Note: the PDK is modified. The flow below ran on IHP SG13G2 with a modified .lib file, in which the cells' delays, pin capacitances and power were randomly rescaled. The results are therefore not those of the original IHP SG13G2. The other PDK files (.lef, .gds, wire RC) are unchanged.

[config.mk]
export PLATFORM = ihp-sg13g2
export DESIGN_NAME = serial_add_ctrl
export DESIGN_NICKNAME = d
export VERILOG_FILES = /design/src/rtl/serial_add_pkg.sv /design/src/rtl/serial_add_bit.sv /design/src/rtl/serial_add_ctrl.sv
export SDC_FILE = /design/constraint.sdc
export NUM_CORES = 1
export LEC_CHECK = 0
export ABC_AREA = 1
export BUFFER_PORTS_ARGS = -buffer_cell sg13g2_buf_2
export CELL_PAD_IN_SITES_DETAIL_PLACEMENT = 0
export CELL_PAD_IN_SITES_GLOBAL_PLACEMENT = 1
export CORE_UTILIZATION = 40
export CTS_CLUSTER_SIZE = 5
export DETAILED_ROUTE_END_ITERATION = 10
export GPL_TIMING_DRIVEN = 0
export HOLD_SLACK_MARGIN = 0.02
export LIB_FILES = /design/modified/sg13g2_stdcell_typ_1p20V_25C.lib
export PLACE_DENSITY_LB_ADDON = 0.1
export SYNTH_ARGS = -nofsm -noshare
export SYNTH_HDL_FRONTEND = slang
export SYNTH_HIERARCHICAL = 1
export SYNTH_SLANG_ARGS = --single-unit
[constraint.sdc]
create_clock -name Clk -period 0.8 [get_ports Clk]
set_input_delay 0.08 -clock Clk [delete_from_list [all_inputs] [get_ports Clk]]
set_output_delay 0.08 -clock Clk [all_outputs]
set_load 0.01 [all_outputs]
[src/rtl/serial_add_pkg.sv]
// Shared types and constants for the bit-serial adder controller.
package serial_add_pkg;

  typedef enum logic [1:0] {
    IDLE = 2'd0,
    RUN  = 2'd1,
    DONE = 2'd2
  } state_t;

  localparam int unsigned WIDTH_MIN = 2;
  localparam int unsigned WIDTH_MAX = 32;

  function automatic int unsigned cnt_width(input int unsigned w);
    return (w < 2) ? 1 : $clog2(w);
  endfunction

endpackage

[src/rtl/serial_add_bit.sv]
// Combinational full-adder bit cell assembled from two half-add stages.
module serial_add_bit (
  input  logic a,
  input  logic b,
  input  logic cin,
  output logic s,
  output logic cout
);

  logic p, g1, g2;

  assign p    = a ^ b;
  assign g1   = a & b;
  assign s    = p ^ cin;
  assign g2   = p & cin;
  assign cout = g1 | g2;

endmodule

[src/rtl/serial_add_ctrl.sv]
// Bit-serial adder controller: one bit cell time-shared over WIDTH bits, LSB first.
// Define SERIAL_ADD_SUB_EN to add the Sub port and two's-complement subtraction.
module serial_add_ctrl
  import serial_add_pkg::*;
#(
  parameter int unsigned WIDTH = 8
) (
  input  logic             Clk,
  input  logic             Rst,
  input  logic             Start,
  input  logic [WIDTH-1:0] A,
  input  logic [WIDTH-1:0] B,
`ifdef SERIAL_ADD_SUB_EN
  input  logic             Sub,
`endif
  output logic             Busy,
  output logic             Done,
  output logic [WIDTH-1:0] Sum,
  output logic             Cout
);

  localparam int unsigned CW = cnt_width(WIDTH);

  if (WIDTH < WIDTH_MIN || WIDTH > WIDTH_MAX) begin : g_bad_width
    $error("serial_add_ctrl: WIDTH out of range");
  end

  state_t           state;
  logic [WIDTH-1:0] a_q;
  logic [WIDTH-1:0] b_q;
  logic [CW-1:0]    cnt;
  logic             carry;
  logic             b_bit;
  logic             s_bit;
  logic             c_bit;

`ifdef SERIAL_ADD_SUB_EN
  logic sub_q;
  assign b_bit = b_q[0] ^ sub_q;
`else
  assign b_bit = b_q[0];
`endif

  serial_add_bit u_bit (
    .a    (a_q[0]),
    .b    (b_bit),
    .cin  (carry),
    .s    (s_bit),
    .cout (c_bit)
  );

  always_ff @(posedge Clk or posedge Rst) begin
    if (Rst) begin
      state <= IDLE;
      a_q   <= '0;
      b_q   <= '0;
      cnt   <= '0;
      carry <= 1'b0;
      Busy  <= 1'b0;
      Done  <= 1'b0;
      Sum   <= '0;
      Cout  <= 1'b0;
`ifdef SERIAL_ADD_SUB_EN
      sub_q <= 1'b0;
`endif
    end else begin
      case (state)
        IDLE: begin
          Done <= 1'b0;
          if (Start) begin
            a_q   <= A;
            b_q   <= B;
            cnt   <= '0;
`ifdef SERIAL_ADD_SUB_EN
            sub_q <= Sub;
            carry <= Sub;
`else
            carry <= 1'b0;
`endif
            Busy  <= 1'b1;
            state <= RUN;
          end
        end
        RUN: begin
          // Result enters from the MSB so that after WIDTH shifts bit 0 lands at Sum[0].
          Sum   <= {s_bit, Sum[WIDTH-1:1]};
          a_q   <= a_q >> 1;
          b_q   <= b_q >> 1;
          carry <= c_bit;
          cnt   <= cnt + CW'(1);
          if (cnt == CW'(WIDTH - 1)) begin
            Cout  <= c_bit;
            Busy  <= 1'b0;
            Done  <= 1'b1;
            state <= DONE;
          end
        end
        DONE: begin
          Done  <= 1'b0;
          state <= IDLE;
        end
        default: begin
          Busy  <= 1'b0;
          Done  <= 1'b0;
          state <= IDLE;
        end
      endcase
    end
  end

endmodule

[ihp-sg13g2_excerpts/config.mk]
# Some lines of ihp-sg13g2/config.mk
# The design's config.mk overrides what is set with ?=.
export DONT_USE_CELLS += \
sg13g2_lgcp_1 \
sg13g2_sighold \
sg13g2_slgcp_1 \
sg13g2_dfrbp_2
export IO_PLACER_V ?= Metal2
export IO_PLACER_H ?= Metal3
export CORE_MARGIN ?= 17.5
export PLACE_DENSITY ?= 0.65
export MIN_ROUTING_LAYER    ?= Metal2
export MAX_ROUTING_LAYER    ?= Metal5
[ihp-sg13g2_excerpts/tech.lef]
# Some lines of ihp-sg13g2/lef/sg13g2_tech.lef
LAYER Metal2
  TYPE ROUTING ;
  DIRECTION VERTICAL ;
  PITCH 0.48 ;
  WIDTH 0.20 ;
END Metal2
LAYER Metal3
  TYPE ROUTING ;
  DIRECTION HORIZONTAL ;
  PITCH 0.42 ;
  WIDTH 0.20 ;
END Metal3
LAYER Metal4
  TYPE ROUTING ;
  DIRECTION VERTICAL ;
  PITCH 0.48 ;
  WIDTH 0.20 ;
END Metal4
LAYER Metal5
  TYPE ROUTING ;
  DIRECTION HORIZONTAL ;
  PITCH 0.42 ;
  WIDTH 0.20 ;
END Metal5
# Some lines of ihp-sg13g2/lef/sg13g2_stdcell.lef
SITE CoreSite
  CLASS CORE ;
  SIZE 0.48 BY 3.78 ;
END CoreSite
[ihp-sg13g2_excerpts/setRC.tcl]
# Some lines of ihp-sg13g2/setRC.tcl
# kohm/um and pF/um, for estimates until the routed wires are extracted.
set_layer_rc -layer Metal2 -resistance 2.53519E-03 -capacitance 1.69121E-04
set_layer_rc -layer Metal3 -resistance 1.54329E-03 -capacitance 1.82832E-04
set_layer_rc -layer Metal4 -resistance 6.31424E-04 -capacitance 1.66454E-04
set_layer_rc -layer Metal5 -resistance 6.84051E-04 -capacitance 8.57431E-05
set_wire_rc -signal -resistance 2.07259E-03 -capacitance 1.73072E-04
set_wire_rc -clock -resistance 2.48603E-03 -capacitance 1.44812E-04
[ihp-sg13g2_excerpts/modified/cells.lib]
/* modified .lib: these are not the original PDK's values */
/* An excerpt, not the whole library; the values are the modified ones that the flow read. Cells:
   for some kinds of gate, the type with the most total area after synthesis of run 1. It also
   covers part of the worst setup path after layout of run 1. Some of that path's arcs have their
   delay table, with only the index points near the path's slews and loads. Of an arc's conditions,
   only those that set its delay on the path are kept. Further tables are examples, with their first
   few index points only. Other cells, attributes and tables are omitted. */
/* /design/modified/sg13g2_stdcell_typ_1p20V_25C.lib (modified) */
library (sg13g2_stdcell_typ_1p20V_25C) {
  delay_model : table_lookup;
  capacitive_load_unit (1,pf);
  leakage_power_unit : "1pW";
  time_unit : "1ns";
  voltage_unit : "1V";
  input_threshold_pct_fall : 50;
  input_threshold_pct_rise : 50;
  nom_voltage : 1.2;
  output_threshold_pct_fall : 50;
  output_threshold_pct_rise : 50;
  slew_lower_threshold_pct_fall : 20;
  slew_lower_threshold_pct_rise : 20;
  slew_upper_threshold_pct_fall : 80;
  slew_upper_threshold_pct_rise : 80;
  power_lut_template (POWER_7x7ds1) {
    variable_1 : input_transition_time;
    variable_2 : total_output_net_capacitance;
  }
  lu_table_template (TIMING_DELAY_7x7ds1) {
    variable_1 : input_net_transition;
    variable_2 : total_output_net_capacitance;
  }
  power_lut_template (passive_POWER_7x1ds1) {
    variable_1 : input_transition_time;
  }
  cell (sg13g2_a21oi_1) {
    area : 9.072;
    cell_leakage_power : 120.201;
    pin (Y) {
      direction : "output";
      function : "!((A1*A2)+B1)";
      max_capacitance : 0.3;
      timing () {
        related_pin : "A1";
        timing_sense : negative_unate;
        timing_type : combinational;
        cell_rise (TIMING_DELAY_7x7ds1) {
          index_1 ("0.0186, 0.0966, 0.174");
          index_2 ("0.001, 0.0234");
          values ( \
            "0.0370591, 0.141175", \
            "0.0573918, 0.166818", \
            "0.0685219, 0.188377" \
          );
        }
      }
      internal_power () {
        related_pin : "B1";
        rise_power (POWER_7x7ds1) {
          index_1 ("0.0186, 0.0966, 0.174");
          index_2 ("0.001, 0.0234");
          values ( \
            "0.00216068, 0.00259179", \
            "0.00210341, 0.00235201", \
            "0.00225179, 0.00227825" \
          );
        }
      }
    }
    pin (A1) {
      direction : "input";
      capacitance : 0.00256183;
    }
    pin (A2) {
      direction : "input";
      capacitance : 0.00259207;
    }
    pin (B1) {
      direction : "input";
      capacitance : 0.00244655;
    }
  }
  cell (sg13g2_and2_1) {
    area : 9.072;
    cell_leakage_power : 132.106;
    pin (X) {
      direction : "output";
      function : "(A*B)";
      max_capacitance : 0.3;
      timing () {
        related_pin : "A";
        timing_sense : positive_unate;
        timing_type : combinational;
        cell_rise (TIMING_DELAY_7x7ds1) {
          index_1 ("0.0186, 0.0966");
          index_2 ("0.001, 0.0234");
          values ( \
            "0.0437563, 0.0891541", \
            "0.0650016, 0.111042" \
          );
        }
      }
    }
    pin (A) {
      direction : "input";
      capacitance : 0.00226288;
    }
    pin (B) {
      direction : "input";
      capacitance : 0.00225715;
    }
  }
  cell (sg13g2_buf_1) {
    area : 7.2576;
    pin (X) {
      direction : "output";
      function : "A";
      max_capacitance : 0.3;
      timing () {
        related_pin : "A";
        timing_sense : positive_unate;
        timing_type : combinational;
        cell_rise (TIMING_DELAY_7x7ds1) {
          index_1 ("0.0186, 0.0966");
          index_2 ("0.0234, 0.039, 0.0648");
          values ( \
            "0.0588106, 0.0810344, 0.117718", \
            "0.0761063, 0.0983663, 0.134992" \
          );
        }
      }
    }
    pin (A) {
      direction : "input";
      capacitance : 0.00176544;
    }
  }
  cell (sg13g2_buf_4) {
    area : 14.5152;
    pin (X) {
      direction : "output";
      function : "A";
      max_capacitance : 1.2;
      timing () {
        related_pin : "A";
        timing_sense : positive_unate;
        timing_type : combinational;
        cell_rise (TIMING_DELAY_7x7ds1) {
          index_1 ("0.0186, 0.0966, 0.174");
          index_2 ("0.001, 0.0936, 0.156");
          values ( \
            "0.03614, 0.0747007, 0.0971519", \
            "0.0574066, 0.0965705, 0.118905", \
            "0.0724552, 0.11288, 0.135129" \
          );
        }
      }
    }
    pin (A) {
      direction : "input";
      capacitance : 0.00288768;
    }
  }
  cell (sg13g2_buf_8) {
    area : 23.5872;
    cell_leakage_power : 706.544;
    pin (X) {
      direction : "output";
      function : "A";
      max_capacitance : 2.4;
    }
    pin (A) {
      direction : "input";
      capacitance : 0.00668131;
    }
  }
  cell (sg13g2_dfrbpq_1) {
    area : 48.9888;
    cell_leakage_power : 627.935;
    pin (Q) {
      direction : "output";
      function : "IQ";
      max_capacitance : 0.3;
      timing () {
        related_pin : "CLK";
        timing_sense : non_unate;
        timing_type : rising_edge;
        cell_fall (TIMING_DELAY_7x7ds1) {
          index_1 ("0.0186, 0.0966");
          index_2 ("0.0234, 0.039, 0.0648");
          values ( \
            "0.154747, 0.180361, 0.222636", \
            "0.182671, 0.208386, 0.250639" \
          );
        }
      }
    }
    pin (CLK) {
      direction : "input";
      capacitance : 0.00218805;
      internal_power () {
        rise_power (passive_POWER_7x1ds1) {
          index_1 ("0.0186, 0.0966");
          values ( \
            "0.0150236, 0.0144983" \
          );
        }
      }
    }
    pin (D) {
      direction : "input";
      capacitance : 0.0011215;
    }
    pin (RESET_B) {
      direction : "input";
      capacitance : 0.00401846;
    }
    ff (IQ,IQN) {
      clear : "RESET_B'";
      clocked_on : "CLK";
      next_state : "D";
    }
  }
  cell (sg13g2_inv_1) {
    area : 5.4432;
    cell_leakage_power : 42.2121;
    pin (Y) {
      direction : "output";
      function : "!(A)";
      max_capacitance : 0.3;
      timing () {
        related_pin : "A";
        timing_sense : negative_unate;
        timing_type : combinational;
        cell_rise (TIMING_DELAY_7x7ds1) {
          index_1 ("0.0186, 0.0966, 0.174");
          index_2 ("0.001, 0.0234");
          values ( \
            "0.0121332, 0.0500892", \
            "0.0235017, 0.0751536", \
            "0.029181, 0.0950077" \
          );
        }
      }
    }
    pin (A) {
      direction : "input";
      capacitance : 0.0028101;
    }
  }
  cell (sg13g2_mux2_1) {
    area : 18.144;
    cell_leakage_power : 337.484;
    pin (X) {
      direction : "output";
      function : "(!S*A0)+(S*A1)";
      max_capacitance : 0.3;
      timing () {
        related_pin : "A0";
        timing_sense : positive_unate;
        timing_type : combinational;
        cell_rise (TIMING_DELAY_7x7ds1) {
          index_1 ("0.0186, 0.0966");
          index_2 ("0.001, 0.0234");
          values ( \
            "0.0668757, 0.126655", \
            "0.0969375, 0.156998" \
          );
        }
      }
    }
    pin (A0) {
      direction : "input";
      capacitance : 0.00230786;
    }
    pin (A1) {
      direction : "input";
      capacitance : 0.00239423;
    }
    pin (S) {
      direction : "input";
      capacitance : 0.00419176;
    }
  }
  cell (sg13g2_nand2_1) {
    area : 7.2576;
    cell_leakage_power : 55.247;
    pin (Y) {
      direction : "output";
      function : "!(A*B)";
      max_capacitance : 0.3;
      timing () {
        related_pin : "A";
        timing_sense : negative_unate;
        timing_type : combinational;
        cell_rise (TIMING_DELAY_7x7ds1) {
          index_1 ("0.0186, 0.0966");
          index_2 ("0.001, 0.0234, 0.039");
          values ( \
            "0.0213549, 0.0816487, 0.12229", \
            "0.0410833, 0.121742, 0.163834" \
          );
        }
      }
    }
    pin (A) {
      direction : "input";
      capacitance : 0.0026262;
    }
    pin (B) {
      direction : "input";
      capacitance : 0.00271009;
    }
  }
  cell (sg13g2_nor2_1) {
    area : 7.2576;
    cell_leakage_power : 74.6312;
    pin (Y) {
      direction : "output";
      function : "!(A+B)";
      max_capacitance : 0.3;
      internal_power () {
        related_pin : "B";
        rise_power (POWER_7x7ds1) {
          index_1 ("0.0186, 0.0966, 0.174");
          index_2 ("0.001, 0.0234");
          values ( \
            "0.00270526, 0.00321125", \
            "0.00260423, 0.00290449", \
            "0.00279085, 0.0028777" \
          );
        }
      }
    }
    pin (A) {
      direction : "input";
      capacitance : 0.003588;
    }
    pin (B) {
      direction : "input";
      capacitance : 0.00344449;
    }
  }
  cell (sg13g2_nor2_2) {
    area : 10.8864;
    pin (Y) {
      direction : "output";
      function : "!(A+B)";
      max_capacitance : 0.3;
      timing () {
        related_pin : "A";
        timing_sense : negative_unate;
        timing_type : combinational;
        cell_rise (TIMING_DELAY_7x7ds1) {
          index_1 ("0.0186, 0.0966, 0.174");
          index_2 ("0.001, 0.0234");
          values ( \
            "0.0299399, 0.0807143", \
            "0.0476734, 0.104042", \
            "0.0566887, 0.122155" \
          );
        }
      }
    }
    pin (A) {
      direction : "input";
      capacitance : 0.00684792;
    }
    pin (B) {
      direction : "input";
      capacitance : 0.0066131;
    }
  }
  cell (sg13g2_o21ai_1) {
    area : 9.072;
    cell_leakage_power : 98.7792;
    pin (Y) {
      direction : "output";
      function : "!((A1+A2)*B1)";
      max_capacitance : 0.3;
      timing () {
        related_pin : "A2";
        timing_sense : negative_unate;
        timing_type : combinational;
        cell_rise (TIMING_DELAY_7x7ds1) {
          index_1 ("0.0186, 0.0966");
          index_2 ("0.001, 0.0234");
          values ( \
            "0.0438629, 0.162273", \
            "0.065923, 0.188994" \
          );
        }
      }
      timing () {
        related_pin : "B1";
        timing_sense : negative_unate;
        timing_type : combinational;
        when : "(!A1 * A2)";
        cell_fall (TIMING_DELAY_7x7ds1) {
          index_1 ("0.0186, 0.0966, 0.174");
          index_2 ("0.001, 0.0234, 0.039");
          values ( \
            "0.0228994, 0.0940658, 0.142264", \
            "0.038489, 0.123679, 0.172602", \
            "0.0467674, 0.148994, 0.201236" \
          );
        }
      }
    }
    pin (A1) {
      direction : "input";
      capacitance : 0.00394471;
    }
    pin (A2) {
      direction : "input";
      capacitance : 0.0039085;
    }
    pin (B1) {
      direction : "input";
      capacitance : 0.00375527;
    }
  }
  cell (sg13g2_xnor2_1) {
    area : 14.5152;
    cell_leakage_power : 260.988;
    pin (Y) {
      direction : "output";
      function : "!(A^B)";
      max_capacitance : 0.3;
      timing () {
        related_pin : "A";
        timing_sense : non_unate;
        timing_type : combinational;
        cell_rise (TIMING_DELAY_7x7ds1) {
          index_1 ("0.0186, 0.0966");
          index_2 ("0.001, 0.0234");
          values ( \
            "0.0342695, 0.117441", \
            "0.0516208, 0.137707" \
          );
        }
      }
    }
    pin (A) {
      direction : "input";
      capacitance : 0.00624019;
    }
    pin (B) {
      direction : "input";
      capacitance : 0.00564802;
    }
  }
}
Results with the modified .lib:
The excerpt's cells in the synthesized netlist of run 1
cells by type
  cell type        count  area (um^2)
  dfrbpq_1         33     1,616.6
  nor2_1           35     254.0
  a21oi_1          15     136.1
  nand2_1          13     94.3
  mux2_1           4      72.6
  o21ai_1          8      72.6
  inv_1            12     65.3
  buf_8            2      47.2
  buf_4            2      29.0
  xnor2_1          2      29.0
  nor2_2           1      10.9
  and2_1           1      9.1
  buf_1            1      7.3
  other types (9)  46     500.8
  all cells        175    2,944.8

Cell delays on the worst setup path of the routed design of run 1
Loads are pin plus wire capacitance. Wire resistance can move a delay away from a plain table lookup.

start of the path
  path kind = reg-to-reg
  launch clock arrival = 0.0975 ns

arc by arc
  cell type  timing arc  edges         wire delay to the input (ns)  input slew (ns)  fanout  output load (pF)  cell delay (ns)  output arrival (ns)
  dfrbpq_1   CLK -> Q    rise -> fall  0.0000                        0.0180           4       0.0330            0.1700           0.2675
  nor2_2     A -> Y      fall -> rise  0.0005                        0.0788           3       0.0098            0.0651           0.3331
  buf_4      A -> X      rise -> rise  0.0001                        0.0461           3       0.0154            0.0496           0.3828
  buf_1      A -> X      rise -> rise  0.0001                        0.0169           8       0.0456            0.0896           0.4724
  buf_8      A -> X      rise -> rise  0.0005                        0.0971           3       0.0116            0.0500           0.5229
  buf_1      A -> X      rise -> rise  0.0002                        0.0118           8       0.0363            0.0753           0.5984
  o21ai_1    B1 -> Y     rise -> fall  0.0006                        0.0782           1       0.0063            0.0542           0.6531
  o21ai_1    A2 -> Y     fall -> rise  0.0000                        0.0436           1       0.0029            0.0609           0.7141

at the end point
  data arrival time = 0.7141 ns
  required time = 0.8051 ns
  setup slack = 0.0910 ns

Results with the modified .lib:
==> impl_results.md, run 1 <==
* Setup slack, reg-to-reg at 0.09 ns
* Hold Path Class: input pin to flop
* Buffers added on ports at 29
* Max cap viols at 0
* First-iteration detailed-routing DRC count at 49
* Syn nets at 194
* Status: finished, final reports clean
* FF-to-FF path depth at 7
* Die Span X at 120.8 um
* Vias in the first global route at 1329
* Final setup TNS at 0 ns
* Final Skew at 0.001561 ns
* TritonRoute pass-1 iters at 4
* Total die area at 0.01459 mm2
* Nets@finish at 247
* TritonCTS Sinks at 33
* Pwr/cell area at 2432 mW/mm2
* Vias per cell at 5.180
* Hold path endpoint: b_q[7]
* Relative slew slack at 95.20%
* Most common cell after layout, fill and taps aside: buf_2
* Leak at 236.3 nW
* Slowest-stage cell, CP: dfrbpq_1
* Grt ovf at 0
* Slew @ Worst Pin at 0.1203 ns
* Post CTS Setup Buffer Count at 0
* Setup crit start kind: flop
* Synth-to-Final Area Change at 18.79%
* Number of H-tree levels at 3
* Max clock buf depth at 2
* Per-cell routed wire length at 21.65 um
* I/O pin count at 30
* ANT cells at 0
* Pins over their fanout limit at 0
* Yosys warning count at 4
* Syn avg cell area at 16.83 um2
* Hold-fix buffers, CTS at 0
* Worst Hold Depth at 3
* DRT Wirelength at 5.044 mm
* Largest net degree at the start of global routing at 9
* Final ANT Viol Nets at 0
* R2r endpoint: cnt[1]
* Final setup vio count at 0
* Maximum VDD drop at 28840 uV
* Critical path endpoint category: flop
* Seq cells post-synth at 33
* First-pass GRT wire length at 8.294 mm
* Filler cells at 434
* GRT Total Usage at 5.293%
* Cells after Synth at 175
* Period Utilization, post-route at 88.63%
* CTS root buf: buf_4
* Latest clock arrival within the worst-skew pair at 0.10 ns
* CP Cell Sequence: nor2_2, buf_4, buf_1, buf_8, buf_1, o21ai_1, o21ai_1
* Chip Height at 120.8 um
* Post-Synthesis Cell Area at 0.002945 mm2
* Placed Cells at 217
* Crit path required time at 0.81 ns
* Commonest non-fill, non-tap cells in the layout: buf_2 (39), nor2_1 (35), dfrbpq_1 (33)
* Non-Filler Instances at 233
* CTS Buf Count at 9
* FP Rows at 22
* Core area at 0.007105 mm2
* Highest fanout seen on the critical path at 8
* CTS tree: done
* DRC at 0
* Final slew viol count at 0
* CP Data Arrival Time at 0.71 ns
* Max Clock Freq at 1.410 GHz
* Netlist cell types at 22
* Final GP Congestion at 0.4572
* Fin. Hold Viols at 0
* Hold path start: B[7]
* Unrepaired setup endpoints after global routing: false
* Post-layout minimum cycle time at 0.7090 ns
* Crit Path Class: flop to flop
* Tap Cells at 0
* Max incr delay on CP at 0.17 ns
* Vias at 1207
* Initial Util at 41.45%
* DP Wirelength at 3.935 mm
* Reg area at 0.001617 mm2
* Multi-input gate area at 0.001143 mm2
* Sequential fraction of the synthesis area at 54.90%
* Antenna violations before repair at 0
* Worst r2r src: state[1]
* Fraction of layout cells with a size suffix above 1 at 31.76%
* Clock-pin transition on the worst setup and hold timing paths at 0.02 ns
[worst max-delay path: cells and delay by family (launching register included)]
kind | cells | cell delay (ns)
buffers and inverters | 4 | 0.27
DFF | 1 | 0.17
AOI/OAI and AO/OA | 2 | 0.11
and+or+nand+nor | 1 | 0.07
[Yosys cell counts (all sizes together)]
master  number  area share, %
o21ai        8            2.5
nor2        36            9.0
xnor2        2           0.99
dfrbpq      33             55
nand2b       1           0.31
inv         14            2.8
and2         1           0.31
nor2b       30             10
a21oi       23            8.6
nand2       15            3.9
buf          7            3.5
mux2         4            2.5
a21o         1           0.43
[final cells by class]
class,instances,area share [%]
multi-input combinational,121,32.68
sequential,33,46.21
buffer,7,2.905
inverter,14,2.386
clock buffer,16,5.550
timing repair buffer,42,10.27
[timing repair]
item / 4_1_cts / 5_1_grt
endpoints found under the setup margin: 0 / 2
hold endpoints to repair: 0 / 0
gates resized for setup: 0 / 1
[logic make-up (layout without fill, tap and decap cells)]
group,Yosys count,count (layout),synth area share [%]
AOI/OAI and AO/OA,32,32,11.46
xor gates and xnor gates,2,2,0.9858
buffers and inverters,21,79,6.285
DFF,33,33,54.90
muxes,4,4,2.465
and+or+nand+nor,83,83,23.91
[metal layers]
metal / routed length, um / global-route usage (%)
Metal5: 0 / 0
Metal2: 2813 / 13.35
Metal4: 22 / 0
Metal3: 2209 / 8.392
[stage by stage]
stage,setup slack [ns],util (%),area [um2],power (W),hold slack (ns)
2_1_floorplan,0.2958,-,2945,0.006850,0.1553
3_3_place_gp,0.1658,45.15,3208,0.007439,0.1967
3_5_place_dp,0.05894,46.48,3302,0.007594,0.2024
4_1_cts,0.05602,49.21,3496,0.008595,0.09655
5_1_grt,0.009581,49.23,3498,0.009022,0.09408
6_report,0.09100,49.23,3498,0.008507,0.09833
[state kept, by name (all words and copies together), names as in the netlist]
signal,flops
Done,1
Busy,1
a_q,8
Sum,8
cnt,3
Cout,1
carry,1
state,2
b_q,8
[report_power, final]
part	internal [W]	switching [W]	total, W
combinational	0.00148	0.00114	0.00263
sequential	0.00459	0.000304	0.00490
clock	0.000626	0.000352	0.000979
[how the worst max path moves through the flow]
| stage | start | to | slack, ns | depth (start not counted) |
|---|---|---|---|---|
| final | state[1] | cnt[1] | 0.09 | 7 |
| after global placement | Rst | b_q[5] | 0.17 | 2 |
| after floorplan | state[1] | a_q[0] | 0.30 | 6 |
| after global routing | state[1] | cnt[1] | 0.01 | 7 |
| after CTS | state[1] | a_q[4] | 0.06 | 8 |
| after detailed placement | state[1] | a_q[4] | 0.06 | 8 |
Note: power is estimated with default switching activity, not from simulation.
==> run 2: changes to the inputs <==
--- a/config.mk
+++ b/config.mk
@@ -7,15 +7,13 @@
 export LEC_CHECK = 0
 export ABC_AREA = 1
 export BUFFER_PORTS_ARGS = -buffer_cell sg13g2_buf_2
-export CELL_PAD_IN_SITES_DETAIL_PLACEMENT = 0
-export CELL_PAD_IN_SITES_GLOBAL_PLACEMENT = 1
 export CORE_UTILIZATION = 40
+export CTS_BUF_LIST = sg13g2_buf_2
 export CTS_CLUSTER_SIZE = 5
 export DETAILED_ROUTE_END_ITERATION = 10
 export GPL_TIMING_DRIVEN = 0
-export HOLD_SLACK_MARGIN = 0.02
+export HOLD_SLACK_MARGIN = 0.05
 export LIB_FILES = /design/modified/sg13g2_stdcell_typ_1p20V_25C.lib
-export PLACE_DENSITY_LB_ADDON = 0.1
 export SYNTH_ARGS = -nofsm -noshare
 export SYNTH_HDL_FRONTEND = slang
 export SYNTH_HIERARCHICAL = 1
Results with the modified .lib:
==> run 2 against run 1 <==
Against the previous run:
- utilization is 0.69 points lower
- maximum frequency rose by 1.6%
- flip-flop and latch count stayed put
- combinational power hardly changed
- die area unchanged
- global-route usage stayed put
- clock power down 21%
- wire length is 1.3% lower
- non-clock buffer count did not move
- largest power group unchanged
==> impl_results.md, run 2 (synthesis gave the netlist of run 1 again) <==
* Setup crit start kind: flop
* TritonRoute pass-1 iters at 4 (unchanged)
* Crit Path Class: flop to flop
* DRC at 0 (unchanged)
* Hold Path Class: input pin to flop
* Number of H-tree levels at 3 (unchanged)
* Grt ovf at 0 (unchanged)
* Wire length on Metal4 at 53 um (+140%)
* Final setup vio count at 0 (unchanged)
* Placed Cells at 217 (unchanged)
* FP Rows at 22 (unchanged)
* Initial Util at 41.45% (unchanged)
* GRT Total Usage at 5.293% (unchanged)
* Max cap viols at 0 (unchanged)
* Crit path required time at 0.82 ns (about the same)
* First-pass GRT wire length at 8.229 mm (-0.78%)
* ANT cells at 0 (unchanged)
* CP Cell Sequence: nor2_2, buf_4, buf_1, buf_8, buf_1, o21ai_1, o21ai_1
* Hold-fix buffers, CTS at 0 (unchanged)
* Chip Height at 120.8 um (unchanged)
* Total die area at 0.01459 mm2 (unchanged)
* Pwr Total at 0.008291 W (-2.5%)
* DP Wirelength at 3.690 mm (-6.2%)
* CTS Buf Count at 9 (unchanged)
* Filler cells at 428 (-1.4%)
* Final ANT Viol Nets at 0 (unchanged)
* Core area at 0.007105 mm2 (unchanged)
* Vias in the first global route at 1387 (+4.4%)
* CTS tree: done
* Post CTS Setup Buffer Count at 0 (unchanged)
* Final GP Congestion at 0.4787 (+4.7%)
* Final slew viol count at 0 (unchanged)
* TritonCTS Sinks at 33 (unchanged)
* Status: finished, final reports clean
* Antenna violations before repair at 0 (unchanged)
* Clock-pin transition on the worst setup and hold timing paths at 0.03 ns (about the same)
* Synth-to-Final Area Change at 17.13%
* Hold slack final at 0.07479 ns (-0.02354 ns)
* Regs by FF count: Sum: 8 flops, a_q: 8 flops, b_q: 8 flops
* Tap Cells at 0 (unchanged)
* Largest net degree at the start of global routing at 9 (unchanged)
* Nets@finish at 247 (unchanged)
* Top delay family on crit path: buffers and inverters
* Fin. Hold Viols at 0 (unchanged)
* Pwr/cell area at 2404 mW/mm2 (-1.2%)
* First-iteration detailed-routing DRC count at 71 (+45%)
* Max incr delay on CP at 0.17 ns (about the same)
* I/O pin count at 30 (unchanged)
* Leak at 239.0 nW (+1.1%)
* Unrepaired setup endpoints after global routing: false
* Max Clock Freq at 1.433 GHz (+1.6%)
* Commonest non-fill, non-tap cells in the layout: buf_2 (48), nor2_1 (35), dfrbpq_1 (33)
* Latest clock arrival within the worst-skew pair at 0.11 ns (about the same)
* CTS root buf: buf_2
* Period Utilization, post-route at 87.22% (-1.4 points)
* Die Span X at 120.8 um (unchanged)
* Maximum VDD drop at 24860 uV (-14%)
* Vias at 1248 (+3.4%)
* Vias per cell at 5.356 (+3.4%)
* Post-CTS resize count at 0 (unchanged)
* Slowest-stage cell, CP: dfrbpq_1
* Pins over their fanout limit at 0 (unchanged)
* Metal3 routed WL at 2.464 mm (+12%)
* CP Data Arrival Time at 0.72 ns (about the same)
* Multi-input gate area at 0.001143 mm2 (unchanged)
* Highest fanout seen on the critical path at 8 (unchanged)
* Critical path endpoint category: flop
* Non-Filler Instances at 233 (unchanged)
* Final setup TNS at 0 ns (unchanged)
* Buffers added on ports at 29 (unchanged)
* Per-cell routed wire length at 21.36 um (-1.3%)
* Relative slew slack at 95.33% (+0.13 points)
* DRT Wirelength at 4.976 mm (-1.3%)
* Max clock buf depth at 2 (unchanged)
* Crit path buf inv count at 4 (unchanged)
* Final Skew at 0.003377 ns (+0.001816 ns)
* Metal2 Wirelength at 2.458 mm (-13%)
* Fraction of layout cells with a size suffix above 1 at 31.76% (unchanged)
* Reg area at 0.001617 mm2 (unchanged)
* Post-layout minimum cycle time at 0.6978 ns (-0.01121 ns)
* Slew @ Worst Pin at 0.1172 ns (-0.003169 ns)
* Most common cell after layout, fill and taps aside: buf_2
==> run 2: through the flow <==
stage	cell area, um2	utilization, %	setup slack, ns
floorplan	2945	-	0.2958
global placement	3208	45.15	0.1564
detailed placement	3302	46.48	0.05516
CTS	3447	48.52	0.05254
global route	3449	48.54	0.03151
finish	3449	48.54	0.1022
==> run 2: cell type report <==
type,count,share of cell area [%]
timing repair buffer,42,10.42
multi-input combinational,121,33.14
inverter,14,2.420
clock buffer,16,4.208
sequential,33,46.87
buffer,7,2.946
==> run 2: per-layer routing <==
metal,track usage (%),share of wire [%],up-vias
Metal5,0,0,-
Metal3,9.118,50,8
Metal4,0,1.1,0
Metal2,12.40,49,551
Metal1,-,-,689
==> run 2: final timing paths <==
| kind | cells past startpoint | to | start | slack [ns] |
|---|---|---|---|---|
| max | 7 | cnt[1] | state[1] | 0.10 |
| min | 3 | b_q[7] | B[7] | 0.07 |
| max reg2reg | 7 | cnt[1] | state[1] | 0.10 |
| min reg2reg | 2 | Done | Done | 0.20 |
| max in group asynchronous | 5 | cnt[1] | Rst | 0.42 |
| min in group asynchronous | 3 | state[0] | Rst | 0.16 |
==> run 2: where the power goes <==
| group | internal, W | switching, W |
|---|---|---|
| Sequential | 0.00459 | 0.000303 |
| Clock | 0.000421 | 0.000349 |
| Combinational | 0.00148 | 0.00114 |
| Total | 0.00649 | 0.00180 |
==> run 2: worst register-to-register path, delay by kind of cell (launching register included) <==
family | cells | stage delay (ns)
AND/OR/NAND/NOR | 1 | 0.07
flip-flops | 1 | 0.17
AO/OA/AOI/OAI | 2 | 0.10
buffers and inverters | 4 | 0.27
==> run 3: changes to the inputs <==
--- a/config.mk
+++ b/config.mk
@@ -14,6 +14,7 @@
 export GPL_TIMING_DRIVEN = 0
 export HOLD_SLACK_MARGIN = 0.05
 export LIB_FILES = /design/modified/sg13g2_stdcell_typ_1p20V_25C.lib
+export PLACE_DENSITY = 0.59
 export SYNTH_ARGS = -nofsm -noshare
 export SYNTH_HDL_FRONTEND = slang
 export SYNTH_HIERARCHICAL = 1
Results with the modified .lib:
==> run 3 against run 2 <==
Against the previous run:
- largest cell class unchanged
- largest power group unchanged
- critical path type unchanged
- non-clock buffer count did not move
- clock skew rose by 0.0021 ns
- count of clock-buffer cells in the layout did not move
- highest routed layer unchanged
- cell count did not move
==> impl_results.md, run 3 (synthesis gave the netlist of run 1 again) <==
* Non-Filler Instances at 233 (unchanged)
* Regs by FF count: Sum: 8 flops, a_q: 8 flops, b_q: 8 flops
* Hold path start: B[7]
* CP Cell Sequence: inv_4, nand2_2, buf_1, buf_8, buf_2, nor2b_2, nor2_1, a21oi_2
* Total die area at 0.01459 mm2 (unchanged)
* Tap Cells at 0 (unchanged)
* DP Wirelength at 4.114 mm (+11%)
* Top delay family on crit path: buffers and inverters
* DRC at 0 (unchanged)
* Pins over their fanout limit at 0 (unchanged)
* Status: finished, final reports clean
* First-iteration detailed-routing DRC count at 79 (+11%)
* Final GP Congestion at 0.5024 (+5.0%)
* Latest clock arrival within the worst-skew pair at 0.11 ns (about the same)
* Fraction of layout cells with a size suffix above 1 at 31.76% (unchanged)
* Crit path required time at 0.82 ns (about the same)
* Worst r2r src: state[1]
* CTS tree: done
* Chip Height at 120.8 um (unchanged)
* Clock Power Share at 9.2% (about the same)
* Per-cell routed wire length at 23.17 um (+8.5%)
* Hold Path Class: input pin to flop
* Clock-pin transition on the worst setup and hold timing paths at 0.02 ns (about the same)
* Post-layout minimum cycle time at 0.7090 ns (+0.01122 ns)
* Vias in the first global route at 1341 (-3.3%)
* Most common cell after layout, fill and taps aside: buf_2
* Max cap viols at 0 (unchanged)
* Final setup TNS at 0 ns (unchanged)
* CTS root buf: buf_2
* Slew @ Worst Pin at 0.1194 ns (+0.002251 ns)
* ANT cells at 0 (unchanged)
* Placed Cells at 217 (unchanged)
* Flop pwr share at 58.6% (-0.4 points)
* Commonest non-fill, non-tap cells in the layout: buf_2 (48), nor2_1 (35), dfrbpq_1 (33)
* Largest net degree at the start of global routing at 9 (unchanged)
* Crit path buf inv count at 4 (unchanged)
* GRT Total Usage at 5.585% (+0.29 points)
* DRT Wirelength at 5.398 mm (+8.5%)
* Final setup vio count at 0 (unchanged)
* I/O pin count at 30 (unchanged)
* FP Rows at 22 (unchanged)
* Max incr delay on CP at 0.18 ns (about the same)
* Setup slack, reg-to-reg at 0.09 ns (about the same)
* Vias per cell at 5.348 (-0.16%)
* CTS Buf Count at 9 (unchanged)
* Pwr/cell area at 2422 mW/mm2 (+0.76%)
* CP Data Arrival Time at 0.73 ns (about the same)
* Int Pwr at 0.006495 W (about the same)
* Sw Share at 22.25% (+0.58 points)
* Number of H-tree levels at 3 (unchanged)
* Max clock buf depth at 2 (unchanged)
* Final core occ at 48.54% (unchanged)
* Setup crit start kind: flop
* Die Span X at 120.8 um (unchanged)
* Final slew viol count at 0 (unchanged)
* Slowest-stage cell, CP: dfrbpq_1
* Initial Util at 41.45% (unchanged)
* Critical path endpoint category: flop
* Maximum VDD drop at 13620 uV (-45%)
* Antenna violations before repair at 0 (unchanged)
* Period Utilization, post-route at 88.63% (+1.4 points)
* Core area at 0.007105 mm2 (unchanged)
* Unrepaired setup endpoints after global routing: false
* TritonCTS Sinks at 33 (unchanged)
* FF-to-FF path depth at 8 (+1)
* Nets@finish at 247 (unchanged)
* Relative slew slack at 95.24% (about the same)
* Metal2 Wirelength at 3.037 mm (+24%)
* Vias at 1246 (-0.16%)
* Worst Hold Depth at 3 (unchanged)
* First-pass GRT wire length at 8.575 mm (+4.2%)
* Leak at 234.1 nW (-2.0%)
* Metal3 routed WL at 2.319 mm (-5.9%)
* Final ANT Viol Nets at 0 (unchanged)
* Max Clock Freq at 1.410 GHz (-1.6%)
* Synth-to-Final Area Change at 17.13% (unchanged)
* Comb pwr share at 32.2% (+0.5 points)
* Buffers added on ports at 29 (unchanged)
* Fin. Hold Viols at 0 (unchanged)
* R2r endpoint: a_q[1]
* Crit Path Class: flop to flop
* Grt ovf at 0 (unchanged)
* Switch Pwr at 0.001859 W (+3.5%)
* Highest fanout seen on the critical path at 8 (unchanged)
* Wire length on Metal4 at 42 um (-21%)
* TritonRoute pass-1 iters at 4 (unchanged)
* Post CTS Setup Buffer Count at 0 (unchanged)
* Final Skew at 0.005443 ns (+0.002066 ns)
* Hold path endpoint: b_q[7]
[run 3: cell counts in the layout (fill, tap and decap cells not counted)]
Identical to the previous run, type by type.
[run 3: metrics by stage]
step	total power, W	setup slack, ns	cell area, um2	hold WS, ns
after detailed placement	0.007640	0.02689	3302	0.1915
after floorplan	0.006850	0.2958	2945	0.1553
after CTS	0.008424	0.02702	3447	0.07953
after global placement	0.007416	0.1727	3208	0.1895
final	0.008354	0.09099	3449	0.08567
after global routing	0.008830	0.04184	3449	0.07628
[run 3: power groups by stage]
stage | Combinational, W | Clock (W) | Sequential (W)
after CTS | 0.00273 | 0.000795 | 0.00490
final | 0.00269 | 0.000769 | 0.00490
after global routing | 0.00298 | 0.000872 | 0.00498
after floorplan | 0.00194 | 0 | 0.00491
after detailed placement | 0.00272 | 0 | 0.00492
after global placement | 0.00253 | 0 | 0.00489
[run 3: worst max-delay path by stage]
stage | cells past startpoint | slack, ns | startpoint | end
after floorplan | 6 | 0.30 | state[1] | a_q[0]
after global placement | 2 | 0.17 | Rst | b_q[5]
after detailed placement | 8 | 0.03 | state[1] | a_q[1]
after CTS | 8 | 0.03 | state[1] | a_q[1]
after global routing | 7 | 0.04 | state[1] | cnt[0]
final | 8 | 0.09 | state[1] | a_q[1]
[run 3: worst min-delay path: stages]
cell and delay, ns:
buf_2 0.03, inv_1 0.02, o21ai_1 0.04
[run 3: what timing repair did]
item	4_1_cts	5_1_grt
hold buffers	0	0
resized for setup	0	1
endpoints found under the hold margin	0	0
endpoints found under the setup margin	0	2
[run 3: area by class of cell]
| cell class | count | area (um2) |
|---|---|---|
| inverters | 14 | 83.46 |
| clock buffers | 16 | 145.2 |
| multi-input cells | 121 | 1143 |
| fillers | 451 | 3656 |
| flip-flops and latches | 33 | 1617 |
| repair buffers | 42 | 359.3 |
| plain buffers | 7 | 101.6 |
[run 3: metal layers]
| metal | GRT usage, % | share of wire, % |
|---|---|---|
| Metal5 | 0 | 0 |
| Metal2 | 14.59 | 56 |
| Metal4 | 0 | 0.78 |
| Metal3 | 8.467 | 43 |
